===== config.mk =====
export PLATFORM = asap7
export DESIGN_NAME = tof_measure_ctrl
export DESIGN_NICKNAME = d
export VERILOG_FILES = /design/src/rtl/tof_measure_ctrl.sv
export SDC_FILE = /design/constraint.sdc
export NUM_CORES = 1
export LEC_CHECK = 0
export ABC_AREA = 1
export BUFFER_PORTS_ARGS = -buffer_cell BUFx2_ASAP7_75t_R
export CORE_MARGIN = 1.2
export CORE_UTILIZATION = 62
export CORNER = TC
export DETAILED_ROUTE_END_ITERATION = 6
export GPL_TIMING_DRIVEN = 0
export HOLD_SLACK_MARGIN = 12.0
export MAX_ROUTING_LAYER = M5
export PLACE_DENSITY = 0.85
export RECOVER_POWER = 25
export SYNTH_ARGS = -nofsm -noshare
export SYNTH_HDL_FRONTEND = slang
export SYNTH_SLANG_ARGS = --single-unit

===== constraint.sdc =====
# times in ps, capacitances in fF
create_clock -name clk -period 450 [get_ports clk]
set_input_delay 90 -clock clk [delete_from_list [all_inputs] [get_ports clk]]
set_output_delay 90 -clock clk [all_outputs]
set_load 5 [all_outputs]

===== src/rtl/tof_measure_ctrl.sv =====
// Time-of-flight measurement sequencer: fire, blank, listen for an echo, hold off
// until the repetition period ends; results are reported with a valid/ack handshake.
module tof_measure_ctrl #(
    parameter int unsigned CNT_W   = 16,
    parameter int unsigned PULSE_W = 4,
    parameter int unsigned BLANK   = 8,
    parameter int unsigned TIMEOUT = 1000,
    parameter int unsigned PERIOD  = 2000
) (
    input  logic             clk,
    input  logic             rst,
    input  logic             start,
    input  logic             continuous,
    input  logic             trigger_in,
    output logic             tx_pulse,
    output logic             arm,
    output logic             busy,
    output logic [CNT_W-1:0] result,
    output logic             timeout,
    output logic             overrun,
    output logic             result_valid,
    input  logic             result_ack
);

    localparam logic [CNT_W-1:0] PulseLast   = CNT_W'(PULSE_W - 1);
    localparam logic [CNT_W-1:0] BlankLast   = CNT_W'(PULSE_W + BLANK - 1);
    localparam logic [CNT_W-1:0] TimeoutLast = CNT_W'(TIMEOUT - 1);
    localparam logic [CNT_W-1:0] TimeoutVal  = CNT_W'(TIMEOUT);
    localparam logic [CNT_W-1:0] PeriodLast  = CNT_W'(PERIOD - 1);

    typedef enum logic [2:0] {
        StIdle,
        StFire,
        StBlank,
        StListen,
        StHoldoff
    } state_e;

    state_e           state_q, state_d;
    logic [CNT_W-1:0] cnt_q, cnt_d;
    logic             cap;
    logic [CNT_W-1:0] cap_val;
    logic             cap_to;

    logic [CNT_W-1:0] result_d;
    logic             timeout_d, overrun_d, valid_d;

    always_comb begin
        state_d = state_q;
        cnt_d   = cnt_q + 1'b1;
        cap     = 1'b0;
        cap_val = '0;
        cap_to  = 1'b0;
        unique case (state_q)
            StIdle: begin
                cnt_d = '0;
                if (start || continuous) state_d = StFire;
            end
            StFire: begin
                if (cnt_q == PulseLast) state_d = StBlank;
            end
            StBlank: begin
                if (cnt_q == BlankLast) state_d = StListen;
            end
            StListen: begin
                // An echo in the final listen cycle takes priority over the timeout.
                if (trigger_in) begin
                    cap     = 1'b1;
                    cap_val = cnt_q;
                    state_d = StHoldoff;
                end else if (cnt_q == TimeoutLast) begin
                    cap     = 1'b1;
                    cap_val = TimeoutVal;
                    cap_to  = 1'b1;
                    state_d = StHoldoff;
                end
            end
            StHoldoff: begin
                if (cnt_q == PeriodLast) begin
                    cnt_d   = '0;
                    state_d = continuous ? StFire : StIdle;
                end
            end
            default: begin
                cnt_d   = '0;
                state_d = StIdle;
            end
        endcase
    end

    always_comb begin
        result_d  = result;
        timeout_d = timeout;
        overrun_d = overrun;
        valid_d   = result_valid;
        if (result_valid && result_ack) valid_d = 1'b0;
        if (cap) begin
            valid_d   = 1'b1;
            result_d  = cap_val;
            timeout_d = cap_to;
            overrun_d = result_valid && !result_ack;
        end
    end

    // Status outputs are registered from the next state so they line up with it.
    always_ff @(posedge clk or posedge rst) begin
        if (rst) begin
            state_q      <= StIdle;
            cnt_q        <= '0;
            tx_pulse     <= 1'b0;
            arm          <= 1'b0;
            busy         <= 1'b0;
            result       <= '0;
            timeout      <= 1'b0;
            overrun      <= 1'b0;
            result_valid <= 1'b0;
        end else begin
            state_q      <= state_d;
            cnt_q        <= cnt_d;
            tx_pulse     <= (state_d == StFire);
            arm          <= (state_d == StListen);
            busy         <= (state_d != StIdle);
            result       <= result_d;
            timeout      <= timeout_d;
            overrun      <= overrun_d;
            result_valid <= valid_d;
        end
    end

endmodule


# Word level (Yosys, flattened, before mapping)
# Cells that the tools add are included.
dict set report classes {
  n_addsub 1
  n_eq_ne 10
  mux 20
  reduce_logical 8
}
# operator n
set op_table {}
lappend op_table {{$mux 16} 3}
lappend op_table {{$pmux 16 s2} 1}
lappend op_table {{$mux 3} 6}
lappend op_table {{$add 16x1->16 const B} 1}
lappend op_table {{$eq 16x10->1 const B} 1}
lappend op_table {{$eq 16x11->1 const B} 1}
lappend op_table {{$eq 16x2->1 const B} 1}
lappend op_table {{$eq 16x4->1 const B} 1}
lappend op_table {{$pmux 3 s5} 1}
lappend op_table {{$mux 10} 1}
lappend op_table {{$eq 3x2->1 const B} 3}
lappend op_table {{$mux 1} 8}
lappend op_table {{$eq 3x1->1 const B} 2}
lappend op_table {{$eq 3x3->1 const B} 1}
lappend op_table {{$logic_not 3->1} 1}
lappend op_table {{$reduce_bool 3->1} 1}
lappend op_table {{$reduce_or 3->1} 1}
lappend op_table {{$logic_and 1x1->1} 2}
lappend op_table {{$reduce_bool 2->1} 1}
lappend op_table {{$logic_not 1->1} 1}
lappend op_table {{$logic_or 1x1->1} 1}
dict set report totals {
  input_bits 6
  reg_bits 41
}

# Logic depth before layout (Yosys ltp)
# Gate-level depths: netlist (run 1).
dict set report depth {
  depth_word 5
  depth_mapped 10
  mapped_depth_nobuf 9
}

# Worst setup path before layout (run 1)
# Ideal clock, no wire load.
dict set report synth_path {
  path_type {register -> register}
  from {reg cnt_q[0]}
  to {reg overrun}
  slack_ps 168.3
  required_time_ps 431.2
  path_stages_with_launch 10
  arrival_time_ps 262.9
  setup_time_ps 18.8
  cell_sequence {DFFASRHQNx1 INVx1 NAND2x1 NOR2x1 NAND2x1 NOR2x1 AOI21x1 BUFx3 BUFx6f OA21x2}
}
dict set report synth_via {
  elab_chain_cells 4
}
# element line_no
set synth_lines {}
lappend synth_lines {{start: declaration} 40} ;# logic [CNT_W-1:0] cnt_q, cnt_d;
lappend synth_lines {{start signal: assignment} 119} ;# cnt_q <= cnt_d;
lappend synth_lines {{$eq 16x10->1} 71} ;# end else if (cnt_q == TimeoutLast) begin
lappend synth_lines {{$mux 1} 71}
lappend synth_lines {{$mux 1} 67} ;# if (trigger_in) begin
lappend synth_lines {{$mux 1} 54} ;# unique case (state_q)
lappend synth_lines {{end signal: assignment} 125} ;# overrun <= overrun_d;
lappend synth_lines {{end: declaration} 20} ;# output logic overrun,
# Every way passes these cells.
# A chain may end at the register's enable or synchronous reset.

# Final worst setup path (run 1)
dict set report layout_path {
  from {reg cnt_q[12]}
  to {reg overrun}
}
# Same word-level chain as after synthesis.

==> results by group, run 1 <==
Setup path
  • Arrival time at the worst endpoint: roughly 350 ps
  • CP Class: reg -> reg
  • Critical Path Start: cnt_q[12]$_DFF_PP0_
  • Crit end category: register
  • Critical path startpoint category: register
  • CP Max Fanout: 10
  • Worst EP required: between 400 and 500 ps
  • Worst r2r src: cnt_q[12]$_DFF_PP0_

Finish
  • Net count, final: between 300 and 400
  • Share of cells above drive strength 1: 0.2555
  • P&R area growth vs syn: 17.41%
  • Antenna Diode Count: 0
  • Fin cells: roughly 370

Floorplan
  • Die width: slightly below 10 um
  • Die height: 9.895 um
  • IO Count: 28
  • Die ar.: approximately 98 sq um
  • Starting density of the core: 0.6412
  • Placeable Area: 54.33 sq um
  • Rows: 27

Timing
  • Final max-slew violation count: 0
  • TNS Setup: 0 ps
  • Slew @ Worst Pin: around 100 ps
  • Minimum clock period: roughly 320 ps
  • Final hold violation count: 0
  • Setup violators final: 0
  • Fmax: roughly 3200 MHz
  • Relative slew slack: 0.6789
  • Clock Skew: roughly 6.2 ps
  • Unrepaired setup endpoints after global routing: false
  • Period utilization: 0.7021

Global route
  • Remaining global-route overflow: 0
  • Largest net degree at the start of global routing: 16
  • Vias in the first global route: ~2k
  • First-pass GRT wire length: roughly 890 um
  • Global-route usage over all layers: 0.09243

Clock tree
  • Later-pin clock latency in the skew report: 55 ps
  • TritonCTS Sinks: 41
  • CTS Buffer Depth: 2
  • CTS buffer count: 5
  • CTS H-tree lvls: 2
  • Post-CTS Setup Bufs: 0
  • Root Buffer Master: BUFx2
  • # hold bufs at CTS: 0
  • CTS tree: done
  • Resized Gates After CTS: 0
  • Reg clk slew, reported paths: ~39 ps

Detailed routing
  • Drt first pass iters: 3
  • Routed Antenna Nets: 0
  • Vias per Instance: approximately 5.6
  • Initial DRC count: 20
  • Routed len/inst: approximately 1.4 um
  • DRT Wirelength: between 500 and 600 um
  • DRC viols: 0
  • Via count: about 2.1k

Run
  • Max-Cap Viols: 0

Logic synthesis
  • Cell area after synthesis: approximately 35 sq um
  • Top post-synthesis cells by area: DFFASRHQNx1 (45%), NAND2x1 (8.3%), NOR2x1 (8.0%)
  • Share of the synthesized area in the top cell type: 0.4462
  • Count leader, synth: INVx1
  • Area leader, netlist: DFFASRHQNx1
  • Post-Synthesis Cells: between 200 and 250
  • Synth Flop Type: DFFASRHQNx1
  • Distinct cells, synth: 27
  • Ys async rst share: 1.000
  • Syn. warnings: 1
  • Sequential fraction of the synthesis area: 0.4462
  • Flops & latches, synth: between 40 and 50
  • Syn avg cell area: between 0.1 and 0.15 sq um
  • Most frequent cells after synthesis: INVx1 (44), DFFASRHQNx1 (41), NAND2x1 (33)

Placement
  • Cell count after placement: 364
  • Dpl hpwl: about 440 um
  • Gp weighted congestion: between 0.5 and 0.6
  • Port buffer count: 27

Min path
  • Hold Startpoint: result_ack
  • Worst hold path type: in -> reg

Pwr
  • Worst VDD drop: approximately 2.1 mV
  • Leak pwr: roughly 0.028 uW
  • PwrDens: 9753 mW/mm^2

Outcome
  • Status: completed
[report_power, final]
part / total [uW] / switching [uW] / internal, uW / leakage (uW)
clock network: 54.4 / 34.5 / 19.9 / 0.000682
logic: 203 / 130 / 73.4 / 0.0210
registers: 141 / 22.0 / 119 / 0.00635
[area by class of cell]
cell class	instances	area (sq um)
Clock buffer	6	0.5395
Inverter	44	1.925
Multi-Input combinational cell	148	16.49
Buffer	7	0.8311
Timing Repair Buffer	29	2.114
Tie cell	41	1.793
Clock inverter	1	0.08748
Fill cell	291	13.43
Sequential cell	41	15.54
Tap cell	54	1.575
[metal layers]
layer | share of wire | up-vias | routed length [um] | track usage
M1 | - | 849 | - | -
M2 | 0.37 | 1131 | 200 | 0.1491
M3 | 0.53 | 85 | 282 | 0.1533
M4 | 0.065 | 19 | 35 | 0.01933
M5 | 0.034 | 0 | 18 | 0.02264
M6 | 0 | 0 | 0 | -
M7 | 0 | - | 0 | -
[stage by stage]
step	util	instance area [sq um]	setup slack, ps	power (uW)	hold slack, ps
4_1_cts	0.7555	41.04	134.6	401.3	40.41
2_1_floorplan	-	36.58	168.3	312.5	55.27
3_5_place_dp	0.7440	40.42	140.6	349.9	57.66
3_3_place_gp	0.7386	40.12	143.0	346.3	57.18
5_1_grt	0.7528	40.90	121.7	415.7	37.49
6_report	0.7528	40.90	134.1	398.9	41.73
[worst paths after layout]
check	end	slack, ps	cells after the start
worst min-delay path	result_valid$_DFFE_PP0P_	42	2
worst max register to register	overrun$_DFFE_PP0P_	134	8
min in group asynchronous	cnt_q[9]$_DFF_PP0_	51	2
worst min register to register	result[9]$_DFFE_PP0P_	55	1
worst max-delay path	overrun$_DFFE_PP0P_	134	8
max in group asynchronous	state_q[0]$_DFF_PP0_	306	3
[critical path, cell delays in order (launching register included)]
cell,delay [ps]
DFFASRHQNx1,79
NAND2x1,23
NOR2x1,38
NAND2x1,30
NOR2x1,22
AOI21x1,19
BUFx3,32
BUFx6f,28
OA21x2,24
[state kept, by name, indices dropped and copies added, names as in the netlist]
| name | cells |
|---|---|
| timeout | 1 |
| busy | 1 |
| overrun | 1 |
| arm | 1 |
| result_valid | 1 |
| result | 16 |
| cnt_q | 16 |
| tx_pulse | 1 |
| state_q | 3 |
[cells in the final DEF (no fill, tap or decap), types with 4 or more instances in the layout]
cell type    instances
AND2x2              15
AND3x1               6
AO22x1               8
AOI21x1             10
AOI22x1              6
BUFx2               35
BUFx3                4
DFFASRHQNx1         41
INVx1               44
NAND2x1             33
NOR2x1              32
NOR2x2               8
OAI21x1              4
TIEHIx1             41
XOR2x2               5
[logic make-up (layout without fill, tap and decap cells)]
family                    Yosys count  count (layout)  share of synthesized area
AOI/OAI and AO/OA                  37              37                     0.1369
and+or+nand+nor                   105             105                     0.3089
buffers and inverters              51              87                    0.07911
xor gates and xnor gates            6               6                    0.02763
DFF                                41              41                     0.4462
other                               1              41                   0.001256
Note: power is estimated with default switching activity, not from simulation.
==> inputs of run 2 (changes only) <==
--- a/config.mk
+++ b/config.mk
@@ -8,13 +8,13 @@
 export ABC_AREA = 1
 export BUFFER_PORTS_ARGS = -buffer_cell BUFx2_ASAP7_75t_R
 export CORE_MARGIN = 1.2
-export CORE_UTILIZATION = 62
+export CORE_UTILIZATION = 59
 export CORNER = TC
 export DETAILED_ROUTE_END_ITERATION = 6
 export GPL_TIMING_DRIVEN = 0
 export HOLD_SLACK_MARGIN = 12.0
 export MAX_ROUTING_LAYER = M5
-export PLACE_DENSITY = 0.85
+export PLACE_DENSITY = 0.81
 export RECOVER_POWER = 25
 export SYNTH_ARGS = -nofsm -noshare
 export SYNTH_HDL_FRONTEND = slang
==> constraint.sdc (replaced) <==
# times in ps, capacitances in fF
create_clock -name clk -period 330 [get_ports clk]
set_input_delay 66 -clock clk [delete_from_list [all_inputs] [get_ports clk]]
set_output_delay 66 -clock clk [all_outputs]
set_load 5 [all_outputs]
==> run 2 against run 1 <==
Via count shrank 0.72%. Power grew 40%. Highest routed layer unchanged. Die area grew 3.8%. Utilization shrank 1.3 points.
==> results by group, run 2 (same netlist as run 1, synthesis figures left out) <==
Timing
  • TNS Setup: 0 ps
  • Unrepaired setup endpoints after global routing: false
  • Period utilization: 0.9579
  • Setup violators final: 0
  • Minimum clock period: between 300 and 400 ps
  • Clock Skew: ~5.2 ps
  • Final WS setup: ~14 ps
  • Fmax: ~3200 MHz
  • Final hold violation count: 0
  • Slew @ Worst Pin: between 150 and 200 ps
  • Final max-slew violation count: 0
  • Relative slew slack: 0.4594

Detailed routing
  • Routed len/inst: ~1.4 um
  • Initial DRC count: 35
  • Routed Antenna Nets: 0
  • DRT Wirelength: ~530 um
  • DRC viols: 0
  • Drt first pass iters: 4
  • Via count: 2,069
  • Vias per Instance: between 5 and 6

Outcome
  • Status: completed

Pwr
  • Worst VDD drop: approximately 3 mV
  • Leak pwr: 0.02832 uW
  • PwrDens: 13,630 mW/mm^2

Setup path
  • Critical path startpoint category: register
  • CP max stage delay: between 80 and 90 ps
  • CP Max Fanout: 10
  • Arrival time at the worst endpoint: 353 ps
  • Crit end category: register
  • Critical Path Slowest Stage Cell: DFFASRHQNx1
  • Worst EP required: between 300 and 400 ps
  • Crit path cell chain: INVx1, NAND2x1, NOR2x1, NAND2x1, NOR2x1, AOI21x1, BUFx3, BUFx6f, AO22x2
  • CP Class: reg -> reg

Placement
  • Port buffer count: 27
  • Dpl hpwl: approximately 440 um
  • DP Worst Slack: approximately 22 ps
  • Gp weighted congestion: roughly 0.55

Clock tree
  • Post-CTS Setup Bufs: 0
  • Resized Gates After CTS: 0
  • TritonCTS Sinks: between 40 and 50
  • CTS tree: done
  • CTS H-tree lvls: 2
  • CTS Buffer Depth: 2
  • # hold bufs at CTS: 0
  • Later-pin clock latency in the skew report: 53 ps
  • CTS buffer count: 5
  • Root Buffer Master: BUFx2
  • Reg clk slew, reported paths: 35 ps

Global route
  • First-pass GRT wire length: slightly above 900 um
  • Largest net degree at the start of global routing: 23
  • Global-route usage over all layers: 0.09143
  • Vias in the first global route: between 2k and 2.5k
  • Remaining global-route overflow: 0

Floorplan
  • Placeable Area: between 50 and 60 sq um
  • Starting density of the core: 0.6275
  • Rows: 27
  • Die ar.: 101.7 sq um
  • Die height: slightly above 10 um
  • Die width: just over 10 um
  • IO Count: 28

Finish
  • Antenna Diode Count: 0
  • Fill count: around 300
  • Share of cells above drive strength 1: 0.2555
  • Final core utilization: 0.7394
  • Most common library cell in the layout ignoring fill and taps: INVx1
  • Net count, final: roughly 320
  • Register area: between 15 and 20 sq um
  • Top Registers: cnt_q: 16 flops, result: 16 flops, state_q: 3 flops
  • Area occupied by multi-input gates: between 15 and 20 sq um
  • Commonest cells after routing, fill and taps aside: INVx1 (44), DFFASRHQNx1 (41), TIEHIx1 (41), BUFx2 (35), NAND2x1 (33)
  • P&R area growth vs syn: 17.83%

Run
  • Max-Cap Viols: 0

Min path
  • Worst hold path type: in -> reg
run 2: changes by cell type in the layout (fill, tap and decap cells not counted):
| cell | before | now |
|---|---|---|
| BUFx8 | 1 | 0 |
| INVx4 | 1 | 0 |
| BUFx10 | 0 | 2 |
run 2: layout make-up:
class / count / area share
multi-input combinational: 148 / 0.4018
sequential: 41 / 0.3787
timing repair buffer: 28 / 0.04973
inverter: 44 / 0.04689
tie: 41 / 0.04369
tap: 54 / 0.03837
clock buffer: 8 / 0.02060
buffer: 7 / 0.02025
run 2: per-layer routing:
layer  global-route usage  wire [um]  up-vias
M2                 0.1551        203     1109
M1                      -          -      848
M4                0.02218         42       23
M6                      -          0        0
M7                      -          0        -
M5                0.01967         15        0
M3                 0.1450        270       89
run 2: worst max-delay path, delay by kind of cell, from the launching register on:
kind | cells | cell delay (ps)
simple gates | 4 | 76
compound gates | 2 | 43
buf+inv | 3 | 93
flops | 1 | 83
run 2: worst paths after layout:
| check | endpoint | start | slack (ps) | depth (start not counted) |
|---|---|---|---|---|
| max | result[1]$_DFFE_PP0P_ | cnt_q[0]$_DFF_PP0_ | 14 | 9 |
| min | result_valid$_DFFE_PP0P_ | result_ack | 20 | 2 |
| max reg2reg | result[1]$_DFFE_PP0P_ | cnt_q[0]$_DFF_PP0_ | 14 | 9 |
| min reg2reg | result[3]$_DFFE_PP0P_ | result[3]$_DFFE_PP0P_ | 55 | 1 |
| max in group asynchronous | cnt_q[9]$_DFF_PP0_ | rst | 166 | 3 |
| min in group asynchronous | result[10]$_DFFE_PP0P_ | rst | 49 | 2 |
run 2: report_power, final:
part	switching (uW)	internal, uW	total [uW]
sequential	30.1	163	193
combinational	178	99.9	278
clock	45.4	43.7	89.0
total	253	306	559
run 2: through the flow:
step                std cells  instance area (sq um)  hold slack [ps]  power (uW)
finish                    371                  41.04            20.28       559.4
global route              371                  41.04            16.97       582.0
CTS                       371                  41.25            19.21       564.5
detailed placement        363                  40.40            57.62       478.0
global placement          362                  40.12            57.04       473.0
floorplan                 281                  36.58            55.27       426.1
==> inputs of run 3 (changes only) <==
--- a/config.mk
+++ b/config.mk
@@ -6,15 +6,15 @@
 export NUM_CORES = 1
 export LEC_CHECK = 0
 export ABC_AREA = 1
-export BUFFER_PORTS_ARGS = -buffer_cell BUFx2_ASAP7_75t_R
 export CORE_MARGIN = 1.2
-export CORE_UTILIZATION = 59
+export CORE_UTILIZATION = 62
 export CORNER = TC
 export DETAILED_ROUTE_END_ITERATION = 6
+export DONT_BUFFER_PORTS = 1
 export GPL_TIMING_DRIVEN = 0
 export HOLD_SLACK_MARGIN = 12.0
 export MAX_ROUTING_LAYER = M5
-export PLACE_DENSITY = 0.81
+export PLACE_DENSITY = 0.8
 export RECOVER_POWER = 25
 export SYNTH_ARGS = -nofsm -noshare
 export SYNTH_HDL_FRONTEND = slang
==> run 3 against run 2 <==
Worst hold slack got worse by 2.7 ps. Die area decreased by 3.7%. Critical path type unchanged. Critical path depth stayed put. Combinational power is 10% lower.
==> results by group, run 3 (same netlist as run 1, synthesis figures left out) <==
Timing
  • Slew @ Worst Pin: 129.5 ps
  • TNS Setup: 0 ps
  • Period utilization: 0.9493
  • Relative slew slack: 0.5952
  • Final max-slew violation count: 0
  • Setup violators final: 0
  • Minimum clock period: between 300 and 400 ps
  • Clock Skew: ~5.4 ps
  • Unrepaired setup endpoints after global routing: false
  • Fmax: 3192 MHz
  • Final hold violation count: 0

Finish
  • Net count, final: 302
  • Top Registers: cnt_q: 16 flops, result: 16 flops, state_q: 3 flops
  • Share of cells above drive strength 1: 0.2054
  • Fill count: around 300
  • P&R area growth vs syn: 13.56%
  • Most common library cell in the layout ignoring fill and taps: INVx1
  • Antenna Diode Count: 0
  • Commonest cells after routing, fill and taps aside: INVx1 (44), DFFASRHQNx1 (41), TIEHIx1 (41), NAND2x1 (33), NOR2x1 (32)

Placement
  • Port buffer count: 0
  • Gp weighted congestion: approximately 0.57
  • Dpl hpwl: about 430 um

Pwr
  • Power, Total: about 520 uW
  • PwrDens: 13,120 mW/mm^2
  • Comb pwr share: 0.482
  • Clock power frac: 0.147
  • Net Sw Power: between 200 and 250 uW
  • Seq pwr share: 0.371
  • Leak pwr: 0.02668 uW
  • Sw Share: 0.4769
  • Worst VDD drop: 2.780 mV
  • Cell-internal power: 271.5 uW

Clock tree
  • Resized Gates After CTS: 0
  • CTS Buffer Depth: 2
  • TritonCTS Sinks: 41
  • CTS tree: done
  • Root Buffer Master: BUFx2
  • Reg clk slew, reported paths: 36 ps
  • CTS buffer count: 5
  • CTS H-tree lvls: 2
  • Later-pin clock latency in the skew report: between 50 and 60 ps

Global route
  • Largest net degree at the start of global routing: 18
  • Global-route usage over all layers: 0.08989
  • Vias in the first global route: between 1.5k and 2k
  • First-pass GRT wire length: around 870 um
  • Remaining global-route overflow: 0

Detailed routing
  • Routed len/inst: ~1.5 um
  • Routed Antenna Nets: 0
  • Drt first pass iters: 3
  • DRC viols: 0
  • Initial DRC count: 17
  • Via count: between 2k and 2.5k
  • DRT Wirelength: 530 um
  • Vias per Instance: slightly below 6

Setup path
  • Critical Path Slowest Stage Cell: DFFASRHQNx1
  • CP Max Fanout: 10
  • Critical Path Start: cnt_q[0]$_DFF_PP0_
  • CP max stage delay: roughly 84 ps
  • Largest delay contributor family on the critical path: buffers and inverters
  • Worst r2r src: cnt_q[0]$_DFF_PP0_
  • Crit path cell chain: INVx1, NAND2x1, NOR2x1, NAND2x1, NOR2x1, AOI21x1, BUFx3, BUFx6f, AO22x2
  • Crit end category: register
  • WP buf/inv: 3
  • CP Class: reg -> reg
  • Arrival time at the worst endpoint: around 350 ps
  • Critical path startpoint category: register
  • Worst EP required: between 300 and 400 ps

Run
  • Max-Cap Viols: 0

Floorplan
  • Rows: 27
  • Die height: between 9 and 10 um
  • Die width: just under 10 um
  • Die ar.: between 90 and 100 sq um
  • Placeable Area: 54.33 sq um
  • Starting density of the core: 0.6412
  • IO Count: 28

Min path
  • Worst hold path type: in -> async

Outcome
  • Status: completed
## run 3: changes by cell type in the layout (fill, tap and decap cells not counted)
cell    before  now
BUFx2       35   10
BUFx3        4    8
BUFx10       2    0
BUFx6f       1    2
BUFx8        0    1
INVx3        0    1
## run 3: power groups by stage
stage	Clock, uW	Combinational [uW]	Sequential (uW)
after global placement	0	249	196
after CTS	76.9	253	193
after detailed placement	0	252	197
final	76.2	250	192
after floorplan	0	233	193
after global routing	81.5	265	195
## run 3: final timing paths
| check | end | slack [ps] | depth (start not counted) |
|---|---|---|---|
| min | overrun$_DFFE_PP0P_ | 18 | 1 |
| min reg2reg | result[7]$_DFFE_PP0P_ | 55 | 1 |
| max in group asynchronous | state_q[0]$_DFF_PP0_ | 181 | 3 |
| min in group clk | result_valid$_DFFE_PP0P_ | 32 | 3 |
| max | result[0]$_DFFE_PP0P_ | 17 | 9 |
| max reg2reg | result[0]$_DFFE_PP0P_ | 17 | 9 |
## run 3: timing repair
action | CTS | global route
setup buffers | 0 | 4
hold endpoints to repair | 1 | 2
setup endpoints to repair | 0 | 1
hold buffers | 1 | 1
## run 3: routing by layer
layer	vias to the layer above	global-route usage	routed length [um]
M4	18	0.02015	38
M5	0	0.02392	20
M7	-	-	0
M2	1150	0.1587	215
M6	0	-	0
M3	81	0.1353	256
M1	809	-	-
## run 3: worst reg2reg max path, stage by stage, from the launching register on
cell         delay [ps]
DFFASRHQNx1          84
INVx1                35
NAND2x1              25
NOR2x1               15
NAND2x1              16
NOR2x1               21
AOI21x1              19
BUFx3                30
BUFx6f               33
AO22x2               24
## run 3: through the flow
stage	setup WS, ps	utilization	instance area (sq um)	hold slack (ps)	cells
after floorplan	48.28	-	36.58	55.27	281
after global placement	21.70	0.7024	38.16	57.23	335
after detailed placement	21.09	0.7077	38.45	57.56	337
after CTS	14.79	0.7217	39.21	14.67	346
after global routing	2.266	0.7281	39.56	17.45	351
final	16.72	0.7281	39.56	17.62	351
## run 3: area by class of cell
cell class	count	area (sq um)	share of cell area
plain buffers	7	0.8311	0.02101
clock buffers	7	0.6124	0.01548
clock inverters	1	0.07290	0.001843
inverters	44	1.925	0.04865
multi-input cells	148	16.49	0.4169
flip-flops and latches	41	15.54	0.3929
well taps	54	1.575	0.03981
tie cells	41	1.793	0.04534
repair buffers	8	0.7144	0.01806
